### src/rtl/interrupt_controller.sv
// Device-side interrupt controller: prioritises maskable and NMI requests, handshakes with the CPU via savePC.
// Optional macro IRQ_EDGE_EN: when defined, maskable lines pend on a 0->1 edge instead of on level.
module interrupt_controller #(
    parameter int          NUM_IRQ      = 8,
    parameter logic [31:0] MI_END_ADDR  = 32'd0,
    parameter logic [31:0] NMI_END_ADDR = 32'd20,
    parameter logic [3:0]  FETCH_STATE  = 4'd0
) (
    input  logic               clk,
    input  logic               rst_n,
    input  logic [NUM_IRQ-1:0] irq,
    input  logic               nmi_req,
    input  logic               mask_we,
    input  logic [NUM_IRQ-1:0] mask_wdata,
    input  logic               savePC,
    input  logic [31:0]        pcinput,
    input  logic [3:0]         current_state,
    output logic               interrupt,
    output logic               nmint,
    output logic               busy,
    output logic [3:0]         irq_id,
    output logic               eoi
);

    typedef enum logic [2:0] {
        IDLE    = 3'd0,
        MI_REQ  = 3'd1,
        NMI_REQ = 3'd2,
        MI_SVC  = 3'd3,
        NMI_SVC = 3'd4
    } state_t;

    state_t             state;
    logic [NUM_IRQ-1:0] mask;
    logic [NUM_IRQ-1:0] pending;
    logic [NUM_IRQ-1:0] irq_set;
    logic [NUM_IRQ-1:0] irq_clr;
    logic [NUM_IRQ-1:0] pend_now;
    logic [NUM_IRQ-1:0] eligible;
    logic               nmi_req_q;
    logic               nmi_pend;
    logic               nmi_edge;
    logic               nmi_now;
    logic               mi_ack;
    logic               nmi_ack;
    logic               mi_done;
    logic               nmi_done;

    function automatic logic [3:0] lowest_idx(input logic [NUM_IRQ-1:0] v);
        logic [3:0] idx;
        idx = 4'd0;
        for (int i = NUM_IRQ - 1; i >= 0; i--) begin
            if (v[i]) idx = 4'(i);
        end
        return idx;
    endfunction

`ifdef IRQ_EDGE_EN
    logic [NUM_IRQ-1:0] irq_q;

    always_ff @(posedge clk or negedge rst_n) begin
        if (!rst_n) irq_q <= '0;
        else        irq_q <= irq;
    end

    assign irq_set = irq & ~irq_q;
`else
    assign irq_set = irq;
`endif

    // Incoming sets are folded into arbitration so a new request reaches the CPU one edge later.
    assign nmi_edge = nmi_req & ~nmi_req_q;
    assign nmi_now  = nmi_pend | nmi_edge;
    assign pend_now = pending | irq_set;
    assign eligible = pend_now & mask;

    assign mi_ack   = (state == MI_REQ) && !nmi_now && savePC;
    assign nmi_ack  = (state == NMI_REQ) && savePC;
    assign mi_done  = (state == MI_SVC) && (current_state == FETCH_STATE) &&
                      (pcinput == MI_END_ADDR);
    assign nmi_done = (state == NMI_SVC) && (current_state == FETCH_STATE) &&
                      (pcinput == NMI_END_ADDR);

    always_comb begin
        irq_clr = '0;
        for (int i = 0; i < NUM_IRQ; i++) begin
            if (mi_ack && (irq_id == 4'(i))) irq_clr[i] = 1'b1;
        end
    end

    // A set arriving in the same cycle as its clear keeps the source pending.
    always_ff @(posedge clk or negedge rst_n) begin
        if (!rst_n) begin
            mask      <= '1;
            pending   <= '0;
            nmi_pend  <= 1'b0;
            nmi_req_q <= 1'b0;
        end else begin
            if (mask_we) mask <= mask_wdata;
            pending   <= (pending & ~irq_clr) | irq_set;
            nmi_pend  <= (nmi_pend & ~nmi_ack) | nmi_edge;
            nmi_req_q <= nmi_req;
        end
    end

    always_ff @(posedge clk or negedge rst_n) begin
        if (!rst_n) begin
            state     <= IDLE;
            interrupt <= 1'b0;
            nmint     <= 1'b0;
            busy      <= 1'b0;
            eoi       <= 1'b0;
            irq_id    <= 4'd0;
        end else begin
            eoi <= 1'b0;
            case (state)
                IDLE: begin
                    if (nmi_now) begin
                        state <= NMI_REQ;
                        nmint <= 1'b1;
                    end else if (|eligible) begin
                        state     <= MI_REQ;
                        interrupt <= 1'b1;
                        irq_id    <= lowest_idx(eligible);
                    end
                end
                MI_REQ: begin
                    if (nmi_now) begin
                        state     <= NMI_REQ;
                        interrupt <= 1'b0;
                        nmint     <= 1'b1;
                    end else if (savePC) begin
                        state     <= MI_SVC;
                        interrupt <= 1'b0;
                        busy      <= 1'b1;
                    end
                end
                NMI_REQ: begin
                    if (savePC) begin
                        state <= NMI_SVC;
                        nmint <= 1'b0;
                        busy  <= 1'b1;
                    end
                end
                MI_SVC: begin
                    if (mi_done) begin
                        state <= IDLE;
                        busy  <= 1'b0;
                        eoi   <= 1'b1;
                    end
                end
                NMI_SVC: begin
                    if (nmi_done) begin
                        state <= IDLE;
                        busy  <= 1'b0;
                        eoi   <= 1'b1;
                    end
                end
                default: begin
                    state     <= IDLE;
                    interrupt <= 1'b0;
                    nmint     <= 1'b0;
                    busy      <= 1'b0;
                end
            endcase
        end
    end

endmodule

### config.mk
export PLATFORM = asap7
export DESIGN_NAME = interrupt_controller
export DESIGN_NICKNAME = d
export VERILOG_FILES = /design/src/rtl/interrupt_controller.sv
export SDC_FILE = /design/constraint.sdc
export NUM_CORES = 1
export LEC_CHECK = 0
export ABC_CLOCK_PERIOD_IN_PS = 525
export BUFFER_PORTS_ARGS = -buffer_cell BUFx2_ASAP7_75t_R
export CAP_MARGIN = 10
export CORE_ASPECT_RATIO = 1.25
export CORE_MARGIN = 2
export CORE_UTILIZATION = 55
export CORNER = TC
export DETAILED_ROUTE_END_ITERATION = 10
export MAX_ROUTING_LAYER = M5
export PLACE_DENSITY = 0.93
export SYNTH_ARGS = -nofsm -noshare
export SYNTH_HDL_FRONTEND = slang
export SYNTH_SLANG_ARGS = --single-unit
### constraint.sdc
# times in ps, capacitances in fF
create_clock -name clk -period 525 [get_ports clk]
set_clock_uncertainty 15 [all_clocks]
set_input_delay 26.25 -clock clk [delete_from_list [all_inputs] [get_ports clk]]
set_output_delay 26.25 -clock clk [all_outputs]
set_load 1 [all_outputs]
==> metrics.csv <==
stage,metric,value,unit
run_status,outcome,"complete, no violations",
clock_tree,postcts setup bufs,0,
yosys,synth unique cells,26,
route,Vias per Instance,6.84,
yosys,Adder-Cell Fraction of Synth Area,0,%
floorplan,initial core utilization,58.9,%
placement,Detailed Place HPWL,516,um
clock_tree,Clock Tree Root,BUFx2,
floorplan,Die ar.,114,um^2
route,drt first-iter violations,96,
sta,# setup viols final,0,
job,# Max-Cap Violations,0,
power_and_ir_drop,sw frac,41.0,%
power_and_ir_drop,Max rail drop VDD,4.57,mV
yosys,register bit total from synthesis,28,
route,Via Count,2591,
final_layout,Nets,385,
clock_tree,CTS tree,built,
power_and_ir_drop,P per Cell Area,6300,nW/um^2
final_layout,final instance area,35.5,um^2
critical_path,R2R Path End,state[1],
power_and_ir_drop,Reg power frac,40.2,%
grt,largest net degree at the start of global routing,21,
final_layout,antenna cells,0,
route,Routed WL,795,um
sta,minimum clock period,321,ps
floorplan,core footprint,41.3,um^2
clock_tree,CTS max path bufs,2,
sta,final worst slack,204,ps
floorplan,Boundary Pins,65,
route,Detail Route Antenna Nets,0,
sta,fin crit share,61.2,%
yosys,Ys Warns,1,
yosys,largest family of logic cells by synthesized area,simple AND/OR/NAND/NOR gates,
yosys,synthesized instance count,184,
sta,Final Hold Viols,0,
min_path,HP Class,in -> async,
critical_path,crit-path max FO,8,
final_layout,final core utilization,85.9,%
placement,RePlAce Congestion,0.622,
power_and_ir_drop,Logic pwr share,47.6,%
floorplan,row cnt,26,
clock_tree,total CTS buffers,3,
clock_tree,CTS sink cnt,28,
sta,Post-Route Setup TNS,0,ps
critical_path,Worst EP required,549,ps
clock_tree,Worst-path clk slew,51,ps
power_and_ir_drop,Sw Pwr,91.6,uW
yosys,Mapped Avg Cell Area,0.132,um^2
yosys,xor-xnor portion of the synthesized cell area,0,%
sta,fmax,3.11,GHz
clock_tree,worst-skew pair later-pin latency,55,ps
critical_path,Startpoint Class,register,
yosys,simple-gate share of the synthesized area,28.2,%
sta,relative slew slack,72.1,%
sta,RSZ-0062 raised after global routing,false,
sta,Final Max Tran Viols,0,
critical_path,Critical Path Sink Type,register,
yosys,sequential area share after synthesis,43.6,%
grt,first-pass GRT wire length,1210,um
critical_path,r2r setup slk,204,ps
critical_path,CP arrival,345,ps
grt,GR Util All Layers,10.7,%
yosys,post-synthesis compound-gate area fraction,21.4,%
grt,grt total ovfl,0,
grt,number of global-route vias before repair,2472,
route,first-pass iteration count of the detailed router,4,
floorplan,Die Y,11.4,um
floorplan,Die Wd,9.95,um
critical_path,worst r2r src,state[0],
placement,Port Buf Inserts,63,
power_and_ir_drop,static leakage,23.9,nW
final_layout,layout cell share with drive strength beyond 1,41.6,%
placement,"Cell Area, Placed",31.2,um^2
yosys,Mapped Area,24.3,um^2
sta,Worst-Margin Slew,89.3,ps
final_layout,P&R area growth vs syn,45.8,%
route,wire per inst,2.10,um
critical_path,R2R cell count,6,
clock_tree,Max H-tree Level,1,
critical_path,kind of critical path,reg -> reg,
power_and_ir_drop,clock network power share,12.2,%
route,Residual DRC,0,
placement,Post-Place Worst Slack,211,ps
power_and_ir_drop,Internal Power,132,uW
==> per-layer routing <==
| metal | routed length, um | global-route usage, % | up-vias | part of all wire (%) |
|---|---|---|---|---|
| M5 | 68 | 4.64 | 0 | 8.6 |
| M3 | 401 | 18.0 | 319 | 50 |
| M6 | 0 | - | 0 | 0 |
| M7 | 0 | - | - | 0 |
| M2 | 220 | 15.0 | 1306 | 28 |
| M4 | 104 | 2.31 | 54 | 13 |
| M1 | - | - | 912 | - |
==> flip-flops by register name, indices dropped and copies added (netlist names) <==
register   cells
nmint          1
pending        8
irq_id         3
state          3
mask           8
interrupt      1
nmi_pend       1
nmi_req_q      1
eoi            1
busy           1
==> synth_stat cells, drive strengths merged <==
master	count	area share, %
AND4	3	1.3
AO21	27	9.7
OA21	5	2.1
NOR3	1	0.66
OR5	7	3.4
AND2	5	1.8
TIELO	1	0.18
NAND2	14	5.0
AO32	2	0.96
BUF	6	1.8
AOI211	1	0.72
DFFASRHQN	28	44
INV	26	4.7
AND3	5	1.8
OR2	1	0.36
AOI22	1	0.60
NOR2	12	4.3
AOI21	3	1.4
OA211	2	0.96
OR3	3	1.1
OAI21	8	3.8
TIEHI	1	0.18
AO22	2	1.1
OR4	19	8.0
AND5	1	0.48
==> critical path, stage by stage, from the launching register on <==
cell and delay [ps]:
DFFASRHQNx1 94, INVx1 36, AND5x1 41, AO21x1 26, AO32x1 38, OR4x2 45, OAI21x1 9
==> cell type report <==
class | instances | area, um^2
Tap cell | 52 | 1.52
Fill cell | 144 | 5.83
Tie cell | 29 | 1.27
Clock inverter | 1 | 0.0729
Inverter | 26 | 1.14
Multi-Input combinational cell | 122 | 12.1
Clock buffer | 3 | 0.219
Sequential cell | 28 | 10.6
Timing Repair Buffer | 118 | 8.60
==> kinds of logic after synthesis <==
| group | Yosys count |
|---|---|
| DFF | 28 |
| other | 2 |
| AOI/OAI and AO/OA | 51 |
| buffers and inverters | 32 |
| and+or+nand+nor | 71 |
==> worst max path at each step <==
stage / start / endpoint / slack (ps) / cells after the start
after CTS: state[0] / state[1] / 212 / 6
final: state[0] / state[1] / 204 / 6
after global routing: state[0] / state[1] / 199 / 6
after detailed placement: pcinput[28] / busy / 211 / 7
after floorplan: pcinput[28] / busy / 237 / 6
after global placement: pcinput[28] / busy / 214 / 7
==> per-stage QoR <==
stage | cells | hold WS (ps) | total power, mW
floorplan | 211 | -15.4 | 0.164
global placement | 320 | 18.8 | 0.185
detailed placement | 320 | 18.9 | 0.187
CTS | 377 | 0.665 | 0.218
global route | 379 | 0.670 | 0.230
finish | 379 | 2.25 | 0.224
==> power by group through the flow <==
| stage | clock (mW) | combinational (mW) | sequential (mW) |
|---|---|---|---|
| finish | 0.0272 | 0.106 | 0.0899 |
| global route | 0.0281 | 0.111 | 0.0906 |
| CTS | 0.0261 | 0.103 | 0.0891 |
| detailed placement | 0 | 0.0956 | 0.0912 |
| global placement | 0 | 0.0941 | 0.0909 |
| floorplan | 0 | 0.0811 | 0.0831 |
==> cells in the final DEF, fill, tap and decap left out, drive strengths merged <==
cell / synthesis / final
AOI22: 1 / 1
NOR2: 12 / 12
TIEHI: 1 / 28
AOI21: 3 / 3
OR5: 7 / 7
OAI21: 8 / 8
OA21: 5 / 5
BUF: 6 / 121
AO32: 2 / 2
OA211: 2 / 2
INV: 26 / 27
DFFASRHQN: 28 / 28
NAND2: 14 / 14
AND2: 5 / 5
OR3: 3 / 3
AO21: 27 / 27
OR4: 19 / 19
AND5: 1 / 1
AND3: 5 / 5
NOR3: 1 / 1
AOI211: 1 / 1
AO22: 2 / 2
AND4: 3 / 3
TIELO: 1 / 1
OR2: 1 / 1
==> repair_timing <==
action                                  CTS  global route
hold buffers                             53             2
endpoints found under the setup margin    0             0
endpoints found under the hold margin    50             2
gates resized for setup                   0             0
Power figures use the tool's default switching activity.
